<file path="src/rtl/aes_result_collector.sv">
// Return-path collector for the three AES engines: re-orders finished blocks into dispatch
// order, streams them out over valid/ready and releases each engine with a one-cycle ack.
module aes_result_collector #(
    parameter int DATA_W      = 128,
    parameter int ORDER_DEPTH = 4
) (
    input  logic              clk,
    input  logic              rst,
    input  logic              disp_valid,
    input  logic [1:0]        disp_id,
    input  logic              disp_encrypt,
    input  logic              ready1,
    input  logic              ready2,
    input  logic              ready3,
    input  logic [DATA_W-1:0] result1,
    input  logic [DATA_W-1:0] result2,
    input  logic [DATA_W-1:0] result3,
    output logic              ack1,
    output logic              ack2,
    output logic              ack3,
    output logic              out_valid,
    input  logic              out_ready,
    output logic [DATA_W-1:0] out_data,
    output logic              out_encrypt,
    output logic [2:0]        pending,
    output logic              err
);

    localparam int         PTR_W   = (ORDER_DEPTH > 1) ? $clog2(ORDER_DEPTH) : 1;
    localparam logic [2:0] DEPTH_C = 3'(ORDER_DEPTH);

    typedef enum logic {
        IDLE,
        HOLD
    } state_e;

    state_e             state_q, state_d;
    logic [2:0]         fifo_q [ORDER_DEPTH];
    logic [2:0]         fifo_d [ORDER_DEPTH];
    logic [PTR_W-1:0]   rd_ptr_q, rd_ptr_d;
    logic [PTR_W-1:0]   wr_ptr_q, wr_ptr_d;
    logic [2:0]         count_q, count_d;
    logic [DATA_W-1:0]  out_data_q, out_data_d;
    logic               out_encrypt_q, out_encrypt_d;
    logic [2:0]         ack_q, ack_d;
    logic               err_q, err_d;

    logic [2:0]         head;
    logic [1:0]         hid;
    logic               head_ready_raw;
    logic [DATA_W-1:0]  head_result;
    logic [2:0]         head_mask;
    logic               empty, full, head_rdy, take, push, overflow, illegal;

    function automatic logic [PTR_W-1:0] ptr_inc(input logic [PTR_W-1:0] p);
        return (p == PTR_W'(ORDER_DEPTH - 1)) ? '0 : p + 1'b1;
    endfunction

    assign head  = fifo_q[rd_ptr_q];
    assign hid   = head[2:1];
    assign empty = (count_q == 3'd0);
    assign full  = (count_q == DEPTH_C);

    always_comb begin
        head_ready_raw = 1'b0;
        head_result    = '0;
        head_mask      = 3'b000;
        case (hid)
            2'd1: begin head_ready_raw = ready1; head_result = result1; head_mask = 3'b001; end
            2'd2: begin head_ready_raw = ready2; head_result = result2; head_mask = 3'b010; end
            2'd3: begin head_ready_raw = ready3; head_result = result3; head_mask = 3'b100; end
            default: ;
        endcase
    end

    // An engine still showing ready during its own ack cycle holds a stale result; never take it twice.
    assign head_rdy = !empty && head_ready_raw && ((ack_q & head_mask) == 3'b000);
    assign take     = head_rdy && (!out_valid || out_ready);
    assign illegal  = disp_valid && (disp_id == 2'd0);
    assign push     = disp_valid && (disp_id != 2'd0) && (!full || take);
    assign overflow = disp_valid && (disp_id != 2'd0) && full && !take;

    always_comb begin
        fifo_d   = fifo_q;
        rd_ptr_d = rd_ptr_q;
        wr_ptr_d = wr_ptr_q;
        count_d  = count_q;
        if (push) begin
            fifo_d[wr_ptr_q] = {disp_id, disp_encrypt};
            wr_ptr_d         = ptr_inc(wr_ptr_q);
        end
        if (take) begin
            rd_ptr_d = ptr_inc(rd_ptr_q);
        end
        case ({push, take})
            2'b10:   count_d = count_q + 3'd1;
            2'b01:   count_d = count_q - 3'd1;
            default: count_d = count_q;
        endcase
        err_d = err_q || overflow || illegal;
    end

    always_comb begin
        state_d       = state_q;
        out_data_d    = out_data_q;
        out_encrypt_d = out_encrypt_q;
        ack_d         = 3'b000;
        if (take) begin
            out_data_d    = head_result;
            out_encrypt_d = head[0];
            ack_d         = head_mask;
        end
        case (state_q)
            IDLE: begin
                if (take) state_d = HOLD;
            end
            HOLD: begin
                if (out_ready) state_d = take ? HOLD : IDLE;
            end
            default: state_d = IDLE;
        endcase
    end

    always_ff @(posedge clk) begin
        if (rst) begin
            state_q       <= IDLE;
            rd_ptr_q      <= '0;
            wr_ptr_q      <= '0;
            count_q       <= 3'd0;
            out_data_q    <= '0;
            out_encrypt_q <= 1'b0;
            ack_q         <= 3'b000;
            err_q         <= 1'b0;
            for (int i = 0; i < ORDER_DEPTH; i++) fifo_q[i] <= 3'b000;
        end else begin
            state_q       <= state_d;
            rd_ptr_q      <= rd_ptr_d;
            wr_ptr_q      <= wr_ptr_d;
            count_q       <= count_d;
            out_data_q    <= out_data_d;
            out_encrypt_q <= out_encrypt_d;
            ack_q         <= ack_d;
            err_q         <= err_d;
            fifo_q        <= fifo_d;
        end
    end

    assign out_valid   = (state_q == HOLD);
    assign out_data    = out_data_q;
    assign out_encrypt = out_encrypt_q;
    assign ack1        = ack_q[0];
    assign ack2        = ack_q[1];
    assign ack3        = ack_q[2];
    assign pending     = count_q;
    assign err         = err_q;

endmodule

</file>
<file path="config.mk">
export PLATFORM = ihp-sg13g2
export DESIGN_NAME = aes_result_collector
export DESIGN_NICKNAME = d
export VERILOG_FILES = /design/src/rtl/aes_result_collector.sv
export SDC_FILE = /design/constraint.sdc
export NUM_CORES = 1
export LEC_CHECK = 0
export BUFFER_PORTS_ARGS = -buffer_cell sg13g2_buf_1
export CORE_ASPECT_RATIO = 0.8
export CORE_MARGIN = 25
export CORE_UTILIZATION = 48
export CTS_CLUSTER_DIAMETER = 100
export DETAILED_ROUTE_END_ITERATION = 10
export PLACE_DENSITY = 0.83
export SYNTH_ARGS = -nofsm -noshare
export SYNTH_HDL_FRONTEND = slang
export SYNTH_SLANG_ARGS = --single-unit
export TNS_END_PERCENT = 10
</file>
<file path="constraint.sdc">
create_clock -name clk -period 2.01 [get_ports clk]
set_clock_uncertainty 0.2 [all_clocks]
set_input_delay 0.402 -clock clk [delete_from_list [all_inputs] [get_ports clk]]
set_output_delay 0.402 -clock clk [all_outputs]
set_load 0.02 [all_outputs]
</file>
## Yosys cells after proc, flatten, opt, wreduce, memory -nomap -nowiden

Index checks and enable logic that the tools add are counted.

- Register bits: 153
- Bits of input ports: 394

- $lt $le $gt $ge: 3
- Reductions and logical operators: 23
- Bitwise operators: 5
- Multiplexer cells: 15
- Equal/unequal tests: 8
- $add $sub $neg: 4

Operator list:

| operator | count |
|---|---|
| 128-bit one-hot mux with 3 select lines | 1 |
| 12-bit bitwise mux | 1 |
| 2-bit == test, second input constant | 5 |
| 1-bit logical AND | 9 |
| 3-bit two-way mux | 3 |
| 3-bit one-hot mux with 3 select lines | 1 |
| 3-bit binary-select mux with 2-bit select | 1 |
| 3-bit demux with 2-bit select | 1 |
| 3-bit greater-or-equal comparator, second input constant | 2 |
| 3-bit logical NOT | 2 |
| 2-bit inverter with 3-bit output | 2 |
| 3-bit one-hot mux with 2 select lines | 1 |
| 2-bit by 1-bit adder with 2-bit output, second input constant | 2 |
| 2-bit by 1-bit == test with 1-bit output, second input constant | 2 |
| 1-bit logical NOT | 4 |
| 1-bit logical OR | 4 |
| 2-bit two-way mux | 2 |
| 2-bit nonzero test | 2 |
| 3-bit by 1-bit adder with 3-bit output, second input constant | 1 |
| 3-bit AND | 1 |
| 3-bit == test, second input constant | 1 |
| 3-bit by 1-bit less-than comparator with 1-bit output, second input constant | 1 |
| 1-bit one-hot mux with 3 select lines | 1 |
| 3-bit by 1-bit subtractor with 3-bit output, second input constant | 1 |
| 5 further kinds | 7 |

## Depth between registers and ports, before layout

Gate-level depths: netlist of the first run.

- Word-level depth: 14
- Mapped depth: 13
- Depth with buffers taken out: 7

## Least setup slack after synthesis of the first run

Ideal clock, no wire load.

- Path kind: register to register
- Start point: reg rd_ptr_q[0]
- End point: reg fifo_q[5] in the netlist's numbering
- Cell stages (with the launch flop): 11
- Slack: 0.225 ns
- Setup time: 0.122 ns
- Required time: 1.688 ns
- Data arrival time: 1.462 ns
- Path buffers: 3
- Period minus slack after synthesis: 1.785 ns
- Cells stage by stage: dfrbpq_1 mux4_1 buf_4 mux2_1 mux2_1 and4_1 buf_4 buf_16 o21ai_1 mux2_1 nor2b_1

- Longest elaborated chain between the ends: 12

RTL lines:

| what | RTL line | text |
|---|---|---|
| start: declaration | 40 | `logic [PTR_W-1:0] rd_ptr_q, rd_ptr_d;` |
| start signal: assignment | 137 | `rd_ptr_q <= rd_ptr_d;` |
| 2-bit inverter with 3-bit output (not written as such) * | 59 | `assign head = fifo_q[rd_ptr_q];` |
| 3-bit binary-select mux with 2-bit select * | 59 |  |
| 3-bit two-way mux (not written as such) * (2 in series) | 59 |  |
| 2-bit == test or 2-bit by 1-bit == test with 1-bit output (tied branches) | 68 | `case (hid)` |
| 3-bit one-hot mux with 3 select lines | 68 |  |
| 3-bit AND | 77 | `assign head_rdy = !empty && head_ready_raw && ((ack_q & head_mask) == 3'b000);` |
| 3-bit logical NOT | 77 |  |
| 1-bit logical AND * | 77 |  |
| 1-bit logical AND * | 78 | `assign take = head_rdy && (!out_valid \|\| out_ready);` |
| 1-bit logical OR * | 80 | `assign push = disp_valid && (disp_id != 2'd0) && (!full \|\| take);` |
| 1-bit logical AND * | 80 |  |
| end signal: assignment | 144 | `fifo_q <= fifo_d;` |
| end: declaration | 38 | `logic [2:0] fifo_q [ORDER_DEPTH];` |

Every way passes the cells marked *; elsewhere a longest branch is shown, timed or not. The select of a mux whose other input is x is not followed.
A chain may end at the register's enable or synchronous reset.

## Worst setup path after layout of the first run

- Start point: reg rd_ptr_q[0]
- End point: reg out_data_q[46], in the netlist out_data[46]

- Longest elaborated chain between the ends: 10

RTL lines:

| what | RTL line | text |
|---|---|---|
| 2-bit inverter with 3-bit output (not written as such) * | 59 |  |
| 3-bit binary-select mux with 2-bit select * | 59 |  |
| 3-bit two-way mux (not written as such) * (2 in series) | 59 |  |
| 2-bit == test or 2-bit by 1-bit == test with 1-bit output (tied branches) | 68 |  |
| 3-bit one-hot mux with 3 select lines | 68 |  |
| 3-bit AND | 77 |  |
| 3-bit logical NOT | 77 |  |
| 1-bit logical AND | 77 |  |
| 1-bit logical AND | 78 |  |
| end signal: assignment | 140 | `out_data_q <= out_data_d;` |
| end: declaration | 43 | `logic [DATA_W-1:0] out_data_q, out_data_d;` |

Marked as above.

==> results.md, run 1 <==
* Outcome: finished with violations
* Failing checks: max-fanout violations
* Clock root cell: buf_8
* Number of antenna cells inserted at 0
* Post-detail-place hpwl at 45.9 mm
* Reg clk slew, reported paths at 0.03 ns
* CP peak stage delay at 0.27 ns
* DRC at 0
* Number of synthesized register bits at 153
* Vias at 10100
* Die ar. at 55000 sq um
* Mapped Avg Cell Area at ~16 sq um
* RSZ-0062 raised after global routing: true
* PnR worst setup slack at ~0.086 ns
* Tcrit/Tclk final at 95.7%
* Lkg Pwr at a little under 800 nW
* Vias per inst at 5.59
* First-pass GRT wire length at 76.6 mm
* Crit path buf inv count at 4
* Area delta synth->final at 43.6%
* Final Critical Period at 1.92 ns
* Crit path top cell by count: buf_2
* Main synth FF type: dfrbpq_1
* Max H-tree Level at 5
* Max_cap viols at 0
* Vias in the first global route at 10100
* Placer Congestion at 0.656
* CTS Buf Count at slightly below 50
* Synthesis Warnings at 1
* # rows at 43
* Power, Total at 8.98 mW
* Hold Path Class: input port to flip-flop
* CP Cell Sequence: mux4_1 > buf_2 > buf_2 > buf_1 > buf_2 > mux2_1 > a22oi_1 > nand2_1 > o21ai_1 > nor2_1
* CP max-delay cell: mux4_1
* Worst-Skew Late Latency at 0.36 ns
* Global Route Usage Sum at 12.4%
* Crit Path Max Fanout at 7
* # setup viols final at 0
* Ports at approximately 530
* Comb power frac at 13.2%
* CTS tree: built
* Sequential share of power at between 40% and 50%
* Psw at 1.75 mW
* Max Clock Freq at between 500 and 600 MHz
* Largest net degree at the start of global routing at 17
* # fillers at 1586
* Tap cells at 0
* 1st-iter DRT viols at 578
* Setup CP Type: flip-flop to flip-flop
* PwrDens at 384 nW/um^2
* Seq/Total Area, Yosys at 46.0%
* Crit-path leading delay family: buffers and inverters
* Antenna violations before repair at 0
* Post-Syn Area at 16300 sq um
* GR Overflow Total at 0
* Post-synth cell types at 28
* WP data required at 2.05 ns
* Endpoint class of the critical path: flip-flop
* DP Worst Slack at -0.0629 ns
* Die Height at ~210 um
* Final count of hold timing violations at 0
* Clk buf depth at 3
* Std-Cell Core Area at ~33000 sq um
* Fraction of layout cells with a size suffix above 1 at 6.18%
* Relative slew slack at 83.2%
* Final #Nets at 2186
* R2R setup slack at 0.09 ns
* CP arrival at 1.96 ns
* Worst slew pin tran at 0.422 ns
* Sw frac at just under 20%
* Clock Sinks at ~150
* Die X at ~260 um
* Drt pass-1 iters at 4
* Peak VDD IR at 18.4 mV
* Clock Power Share at 38.1%
* Antenna-violating nets left at 0
* Syn Inst Count at between 900 and 1000
* Final WL at 54.0 mm
* Buffers on Ports at 530
* Drt wl/cell at 30.0 um
* Final Max Slew Viols at 0
* CP startpoint kind: flip-flop
* Initial Util at about half
* Pint at 7.23 mW
* Pins over their fanout limit at 1
[cells by family (layout without fill, tap and decap cells)]
kind of cell / after synthesis / after routing / synth area share, %
other: 1 / 153 / 0.0445
flip-flops: 153 / 153 / 46.0
buffers and inverters: 102 / 754 / 5.53
AND/OR/NAND/NOR: 308 / 308 / 14.3
AO/OA/AOI/OAI: 276 / 276 / 16.8
XOR/XNOR: 5 / 5 / 0.445
multiplexers: 148 / 148 / 16.8
[power by group through the flow]
stage / Clock, mW / Combinational (mW) / Sequential, mW
global route: 3.59 / 1.29 / 4.38
finish: 3.42 / 1.19 / 4.37
CTS: 3.45 / 1.17 / 4.37
floorplan: 0 / 0.632 / 4.46
detailed placement: 0 / 1.15 / 4.40
global placement: 0 / 1.12 / 4.40
[layout by cell type (no fill, tap or decap), types with 2 or more instances in the layout]
cell	netlist	final
mux4_1	3	3
nand3b_1	3	3
o21ai_1	136	136
buf_2	28	44
buf_16	1	16
and2_1	2	2
a221oi_1	2	2
xor2_1	2	2
and3_1	2	2
nor2_1	136	136
mux2_1	145	145
buf_1	63	635
nor2b_1	16	16
buf_8	3	44
dfrbpq_1	153	152
tiehi	1	153
nand3_1	3	3
nand2_1	135	135
inv_1	3	10
xnor2_1	3	3
buf_4	4	5
nor3_1	5	5
nand2b_1	4	4
a22oi_1	128	128
a21oi_1	9	9
[area by class of cell]
class	instances	area [sq um]	area share, %
repair buffers	695	5340	22.8
clock buffers	49	1500	6.43
clock inverters	7	38.1	0.163
flip-flops and latches	153	7500	32.0
inverters	3	16.3	0.0698
multi-input cells	737	7900	33.7
tie cells	153	1110	4.74
[state kept, by name, summed over array words and instances, names as in the netlist, 2 cells and up]
register and cells:
pending 3, fifo_q 12, wr_ptr_q 2, rd_ptr_q 2, out_data 128, ack_q 3
[cell usage after synthesis, types with 2 or more instances]
master      n  area [sq um]
a21oi_1     9          81.6
and3_1      2          25.4
nor3_1      5          45.4
nand3b_1    3          38.1
mux4_1      3           114
inv_1       3          16.3
nand2_1   135           980
xnor2_1     3          43.5
a22oi_1   128          1390
buf_2      28           254
dfrbpq_1  153          7500
xor2_1      2          29.0
nor2_1    136           987
mux2_1    145          2630
o21ai_1   136          1230
nor2b_1    16           145
buf_8       3          70.8
buf_1      63           457
a221oi_1    2          29.0
nand3_1     3          27.2
and2_1      2          18.1
nand2b_1    4          36.3
buf_4       4          58.1
[repair_timing]
action	4_1_cts	5_1_grt
endpoints found under the setup margin	37	110
pin swaps	0	4
hold buffers	0	0
setup buffers	0	3
hold endpoints to repair	0	0
resized for setup	4	16
[layer usage]
| metal | vias up | global-route usage [%] | wire, um |
|---|---|---|---|
| Metal4 | 6 | 0.586 | 2380 |
| Metal2 | 4607 | 31.0 | 27900 |
| Metal5 | - | 0 | 43 |
| Metal3 | 345 | 19.5 | 23700 |
| Metal1 | 5092 | - | - |
[final timing paths]
| path | from | depth (start not counted) | endpoint |
|---|---|---|---|
| setup / recovery | rd_ptr_q[0]$_SDFFE_PP0P_ | 10 | out_data[46]$_SDFFE_PP0P_ |
| hold / removal | disp_valid | 3 | err$_SDFF_PP0_ |
| setup reg to reg | rd_ptr_q[0]$_SDFFE_PP0P_ | 10 | out_data[46]$_SDFFE_PP0P_ |
| hold reg to reg | out_encrypt$_SDFFE_PP0P_ | 2 | out_encrypt$_SDFFE_PP0P_ |
[worst min-delay path: stages]
cell and delay (ns):
buf_1 0.07, o21ai_1 0.04, a21oi_1 0.07
[through the flow]
step / util, % / instances / area (sq um) / TNS, ns / hold WS [ns]
2_1_floorplan: - / 1145 / 17400 / 0 / 0.108
3_3_place_gp: 65.2 / 1738 / 21800 / 0 / 0.0822
3_5_place_dp: 65.2 / 1738 / 21800 / -0.440 / 0.101
4_1_cts: 69.9 / 1794 / 23300 / 0 / 0.0417
5_1_grt: 70.1 / 1797 / 23400 / -0.00583 / 0.0474
6_report: 70.1 / 1797 / 23400 / 0 / 0.0621
Power figures use the tool's default switching activity.
==> run 2, diff against run 1 <==
==> constraint.sdc (replaced) <==
create_clock -name clk -period 1.85 [get_ports clk]
set_clock_uncertainty 0.2 [all_clocks]
set_input_delay 0.37 -clock clk [delete_from_list [all_inputs] [get_ports clk]]
set_output_delay 0.37 -clock clk [all_outputs]
set_load 0.02 [all_outputs]
==> run 2 against run 1 <==
The run ends with max-fanout violations, negative setup slack unresolved. Via count grew 2.0%. Sequential share of layout area shrank 1.4 points. Clock power grew 8.5%. Worst setup slack lost 0.18 ns. Total power grew 9.9%. Highest routed layer unchanged.
==> results.md, run 2 (synthesis results as in run 1) <==
* DRC at 0 (unchanged)
* Crit Path Max Fanout at 5 (-2)
* # rows at 43 (unchanged)
* Drt pass-1 iters at 4 (unchanged)
* Reg clk slew, reported paths at 0.03 ns (about the same)
* Final Max Slew Viols at 0 (unchanged)
* Failing checks: max-fanout violations, negative setup slack
* Worst-Skew Late Latency at 0.37 ns (about the same)
* Vias at 10300 (+2.0%)
* Setup CP Type: flip-flop to flip-flop
* Buffers on Ports at 530 (unchanged)
* # setup viols final at 96 (+96)
* Vias per inst at 5.64 (+0.91%)
* RSZ-0062 raised after global routing: true
* Final Non-Filler Cells at 1817 (+1.1%)
* Lkg Pwr at 748 nW (-3.1%)
* Endpoint class of the critical path: flip-flop
* Drt wl/cell at 30.3 um (+0.75%)
* Outcome: finished with violations
* Crit path top cell by count: mux2_1
* 1st-iter DRT viols at 654 (+13%)
* Worst slew pin tran at 0.267 ns (-0.155 ns)
* WP data required at 1.89 ns (-0.16 ns)
* Clock root cell: buf_8
* Final WL at 55.0 mm (+1.9%)
* Peak VDD IR at 9.78 mV (-47%)
* Final count of hold timing violations at 0 (unchanged)
* Power, Total at 9.87 mW (+9.9%)
* Relative slew slack at 89.3% (+6.2 points)
* Post-detail-place hpwl at 45.6 mm (-0.63%)
* Metal3 usage in global routing at 19.5% (+0.031 points)
* CP arrival at 1.98 ns (+0.02 ns)
* Largest net degree at the start of global routing at 17 (unchanged)
* Most frequent cells in the layout: 612 x buf_1, 153 x tiehi, 151 x dfrbpq_1
* Global Route Usage Sum at 12.5% (+0.065 points)
* Tap cells at 0 (unchanged)
* WHS at 0.0822 ns (+0.0201 ns)
* Vias in the first global route at 10100 (-0.17%)
* Busiest layer in global routing: Metal2
* Pins over their fanout limit at 1 (unchanged)
* DP Cell Count at 1749 (+0.63%)
* Number of antenna cells inserted at 0 (unchanged)
* Area delta synth->final at 49.9%
* Commonest non-fill, non-tap cell in the layout: buf_1
* Max H-tree Level at 5 (unchanged)
* CP startpoint kind: flip-flop
* Tcrit/Tclk final at 105% (+9.2 points)
* Initial Util at 48.8% (unchanged)
* CTS Buf Count at 49 (unchanged)
* Grt Metal2 use at 31.5% (+0.50 points)
* PwrDens at 404 nW/um^2 (+5.2%)
* Ports at 531 (unchanged)
* Antenna violations before repair at 0 (unchanged)
* Antenna-violating nets left at 0 (unchanged)
* Max_cap viols at 0 (unchanged)
* First-pass GRT wire length at 76.8 mm (+0.22%)
* Clk buf depth at 3 (unchanged)
* Metal4 track demand over resource at 0.345% (-0.24 points)
* CP Cell Sequence: buf_1 > mux2_1 > and3_1 > a221oi_1 > and4_2 > buf_8 > o21ai_1 > buf_2 > mux2_1 > nor2b_2
* Max Clock Freq at 515 MHz (-0.93%)
* CTS tree: built
* CP peak stage delay at 0.30 ns (+0.03 ns)
* CP max-delay cell: and4_2
* Max reg flops at 128 (unchanged)
* Die ar. at 55000 sq um (unchanged)
* Final Critical Period at 1.94 ns (+0.0180 ns)
* Hold Path Class: input port to flip-flop
* Die X at 256 um (unchanged)
* Std-Cell Core Area at 33400 sq um (unchanged)
* GR Overflow Total at 0 (unchanged)
* PnR worst setup slack at -0.0918 ns (-0.178 ns)
* Fraction of layout cells with a size suffix above 1 at 9.52% (+3.3 points)
* Die Height at 215 um (unchanged)
* Placer Congestion at 0.647 (-1.4%)
* Final #Nets at 2206 (+0.91%)
* Clock Sinks at 153 (unchanged)
==> run 2: cell count changes in the layout (fill, tap and decap cells not counted), moves of 4 or more <==
cell     before  now
buf_4         5   14
nand2_1     135  121
nand2_2       0   14
buf_1       635  612
buf_8        44   74
buf_2        44   40
buf_16       16   23
==> run 2: worst paths after layout <==
check,start,end,slack (ns),depth (start not counted)
min reg2reg,err$_SDFF_PP0_,err$_SDFF_PP0_,0.09,2
min,out_ready,out_valid$_SDFF_PP0_,0.08,3
max,rd_ptr_q[0]$_SDFFE_PP0P_,fifo_q[6]$_SDFFE_PP0P_,-0.09,10
max reg2reg,rd_ptr_q[0]$_SDFFE_PP0P_,fifo_q[6]$_SDFFE_PP0P_,-0.09,10
==> run 2: repair_timing <==
item	4_1_cts	5_1_grt
setup buffers	8	3
resized for setup	34	90
pin swaps	7	11
setup endpoints to repair	134	149
endpoints found under the hold margin	1	0
hold buffers	1	0
==> run 2: final cells by class <==
type / instances / area, sq um
clock inverters: 7 / 38.1
flip-flops and latches: 153 / 7500
multi-input cells: 737 / 7970
inverters: 3 / 16.3
tie cells: 153 / 1110
fillers: 1466 / 8950
clock buffers: 49 / 1500
repair buffers: 715 / 6310
==> run 2: routing by layer <==
metal / share of wire [%] / up-vias / wire length [um]
Metal1: - / 5133 / -
Metal2: 52 / 4731 / 28400
Metal3: 44 / 386 / 23900
Metal4: 4.9 / 4 / 2670
Metal5: 0.016 / - / 9
==> run 2: through the flow <==
stage / setup WS (ns) / TNS, ns / util (%) / area (sq um)
6_report: -0.0918 / -3.21 / 73.2 / 24400
5_1_grt: -0.177 / -14.37 / 73.2 / 24400
4_1_cts: -0.0468 / -0.638 / 71.4 / 23800
3_5_place_dp: -0.125 / -6.61 / 66.0 / 22100
3_3_place_gp: -0.0134 / -0.0731 / 66.0 / 22100
2_1_floorplan: 0.0653 / 0 / - / 17400
==> run 2: critical path: cells and delay by family (launching register included) <==
kind                   cells  cell delay (ns)
AO/OA/AOI/OAI              2             0.23
buffers and inverters      3             0.34
flip-flops                 1             0.22
multiplexers               2             0.32
AND/OR/NAND/NOR            3             0.51
==> run 2: report_power, final <==
part / switching, mW / internal [mW] / total (mW)
Sequential: 0.0602 / 4.69 / 4.75
Clock: 1.14 / 2.57 / 3.71
Combinational: 0.721 / 0.688 / 1.41
Total: 1.92 / 7.95 / 9.87
==> run 3, diff against run 2 <==
--- a/config.mk
+++ b/config.mk
@@ -5,13 +5,15 @@
 export SDC_FILE = /design/constraint.sdc
 export NUM_CORES = 1
 export LEC_CHECK = 0
-export BUFFER_PORTS_ARGS = -buffer_cell sg13g2_buf_1
+export CELL_PAD_IN_SITES_DETAIL_PLACEMENT = 0
+export CELL_PAD_IN_SITES_GLOBAL_PLACEMENT = 1
 export CORE_ASPECT_RATIO = 0.8
 export CORE_MARGIN = 25
-export CORE_UTILIZATION = 48
+export CORE_UTILIZATION = 47
 export CTS_CLUSTER_DIAMETER = 100
 export DETAILED_ROUTE_END_ITERATION = 10
-export PLACE_DENSITY = 0.83
+export DONT_BUFFER_PORTS = 1
+export PLACE_DENSITY_LB_ADDON = 0.1
 export SYNTH_ARGS = -nofsm -noshare
 export SYNTH_HDL_FRONTEND = slang
 export SYNTH_SLANG_ARGS = --single-unit
==> run 3 against run 2 <==
The flow finishes with violations (negative hold slack, max-fanout violations, negative setup slack). Total power is 2.1% lower. Combinational power is 24% lower. Worst setup slack gained 0.047 ns. Design area down 14%. First-iteration DRC count is 44% lower. Worst hold slack worse by 0.098 ns. Wire length down 11%. Non-clock buffer count is 526 lower. Flip-flop and latch count unchanged. Die area rose by 1.7%. Clock power is essentially flat. Sequential power grew 2%.
==> results.md, run 3 (synthesis results as in run 1) <==
* Outcome: finished with violations
* Failing checks: negative hold slack, max-fanout violations, negative setup slack
* Psw at 1.83 mW (-4.5%)
* Lkg Pwr at 943 nW (+26%)
* Placer Congestion at 0.688 (+6.3%)
* RSZ-0062 raised after global routing: true
* Final WL at 48.7 mm (-11%)
* CTS tree: built
* Most frequent cells in the layout: 153 x tiehi, 152 x dfrbpq_1, 145 x mux2_1
* Clk buf depth at 3 (unchanged)
* Clock root cell: buf_8
* Worst slew pin tran at 0.262 ns (-0.00537 ns)
* Pins over their fanout limit at 4 (+3)
* CP max-delay cell: mux4_1
* Final count of hold timing violations at 38 (+38)
* DP Worst Slack at -0.147 ns (-0.0221 ns)
* Setup CP Type: flip-flop to flip-flop
* Hold depth at 2 (-1)
* Largest net degree at the start of global routing at 152 (+135)
* Number of antenna cells inserted at 0 (unchanged)
* Antenna-violating nets left at 0 (unchanged)
* Vias per inst at 6.06 (+7.3%)
* Buffers on Ports at 0 (-100%)
* FF/Latch Area at 7500 sq um (about the same)
* Comb power frac at 11.0% (-3.3 points)
* DP Cell Count at 1198 (-32%)
* Multi-input gate area in the final layout at 7980 sq um (+0.16%)
* CP startpoint kind: flip-flop
* Ports at 531 (unchanged)
* Area delta synth->final at 28.6%
* Std-Cell Core Area at 33700 sq um (+0.93%)
* Hold Path Class: input port to flip-flop
* # fillers at 1748 (+19%)
* Placed cell area at 18400 sq um (-16%)
* First-pass GRT wire length at 66.3 mm (-14%)
* Final Non-Filler Cells at 1291 (-29%)
* # setup viols final at 25 (-74%)
* Vias at 7821 (-24%)
* Clock Power Share at 38.6% (+1.0 points)
* Final Max Slew Viols at 0 (unchanged)
* Final Critical Period at 1.89 ns (-0.0474 ns)
* Global Route Usage Sum at 10.8% (-1.7 points)
* WHS at -0.0156 ns (-0.0978 ns)
* WP data required at 1.90 ns (about the same)
* Final #Nets at 1680 (-24%)
* Endpoint class of the critical path: flip-flop
* Tcrit/Tclk final at 102% (-2.6 points)
* Crit path buf inv count at 4 (+1)
* Die Height at 217 um (+0.81%)
* Max Clock Freq at 528 MHz (+2.5%)
* DRC at 0 (unchanged)
* CP peak stage delay at 0.29 ns (about the same)
* Clock Sinks at 153 (unchanged)
* CTS Buf Count at 49 (unchanged)
* Drt pass-1 iters at 4 (unchanged)
* 1st-iter DRT viols at 364 (-44%)
* Initial Util at 48.4% (-0.45 points)
* Reg clk slew, reported paths at 0.03 ns (about the same)
* PnR worst setup slack at -0.0444 ns (+0.0474 ns)
* CP Cell Sequence: mux4_1 > buf_8 > mux2_1 > mux2_1 > and4_1 > buf_8 > buf_8 > o21ai_1 > buf_2 > mux2_1 > nor2b_1
* Antenna violations before repair at 0 (unchanged)
* Fin util at 62.2% (-11 points)
* Fraction of layout cells with a size suffix above 1 at 14.6% (+5.1 points)
* Pint at 7.83 mW (-1.5%)
* Relative slew slack at 89.6% (+0.21 points)
* Drt wl/cell at 37.7 um (+25%)
* Worst-Skew Late Latency at 0.37 ns (about the same)
* GR Overflow Total at 0 (unchanged)
* Crit Path Max Fanout at 6 (+1)
* Critical Path Stages at 11 (+1)
* Vias in the first global route at 7943 (-21%)
* Die ar. at 55900 sq um (+1.7%)
* Max H-tree Level at 5 (unchanged)
* Sw frac at 19.0% (-0.49 points)
* Max_cap viols at 0 (unchanged)
* Tap cells at 0 (unchanged)
* # rows at 43 (unchanged)
* Crit-path leading delay family: multiplexers
* CP arrival at 1.94 ns (-0.04 ns)
* Commonest non-fill, non-tap cell in the layout: tiehi
* Post-detail-place hpwl at 40.0 mm (-12%)
* Design area at 21000 sq um (-14%)
* PwrDens at 461 nW/um^2 (+14%)
* Max reg flops at 128 (unchanged)
* Depth of the worst register-to-register path at 11 (+1)
* Peak VDD IR at 16.4 mV (+68%)
* Sequential share of power at 50.3% (+2.2 points)
* Die X at 258 um (+0.85%)
==> run 3: cell types whose count changed in the layout (fill, tap and decap cells not counted), moves of 2 or more <==
cell           change
buf_1            -546
buf_16             +8
buf_2              +7
nand2_1            -7
nand2_2            +7
dlygate4sd3_1      +6
buf_8              -3
buf_4              +2
nor2b_1            +2
nor2b_2            -2
==> run 3: metrics by stage <==
step                setup TNS [ns]  total power [mW]
CTS                         -0.432              9.56
global route                -10.60              9.95
finish                      -0.439              9.66
floorplan                        0              5.53
detailed placement           -3.55              5.81
global placement            -0.402              5.81
==> run 3: worst paths after layout <==
kind / start / endpoint / slack, ns
worst max register to register: rd_ptr_q[0]$_SDFFE_PP0P_ / fifo_q[5]$_SDFFE_PP0P_ / -0.04
worst min register to register: wr_ptr_q[1]$_SDFFE_PP0P_ / wr_ptr_q[1]$_SDFFE_PP0P_ / 0.14
worst max-delay path: rd_ptr_q[0]$_SDFFE_PP0P_ / fifo_q[5]$_SDFFE_PP0P_ / -0.04
worst min-delay path: rst / out_data[43]$_SDFFE_PP0P_ / -0.02
==> run 3: layer usage <==
metal,wire length (um),GRT usage [%],vias up
Metal5,43,0,-
Metal4,654,0,3
Metal3,23200,18.4,132
Metal2,24800,25.4,3597
Metal1,-,-,4089
==> run 3: layout make-up <==
class,instances,area share (%)
multi-input combinational,737,38.0
sequential,153,35.7
timing repair buffer,189,13.5
clock buffer,49,7.17
tie,153,5.29
clock inverter,7,0.182
inverter,3,0.0779
==> run 3: power by group through the flow <==
stage / Sequential [mW] / Clock, mW / Combinational (mW)
finish: 4.86 / 3.73 / 1.07
global placement: 4.90 / 0 / 0.905
floorplan: 4.85 / 0 / 0.687
detailed placement: 4.91 / 0 / 0.909
global route: 4.88 / 3.91 / 1.16
CTS: 4.87 / 3.77 / 0.929
==> run 3: repair_timing <==
| action | in CTS | in global routing |
|---|---|---|
| setup buffers | 3 | 24 |
| pin swaps | 3 | 16 |
| hold buffers | 2 | 8 |
| hold endpoints to repair | 146 | 44 |
| gates resized for setup | 18 | 81 |
| setup endpoints to repair | 96 | 146 |
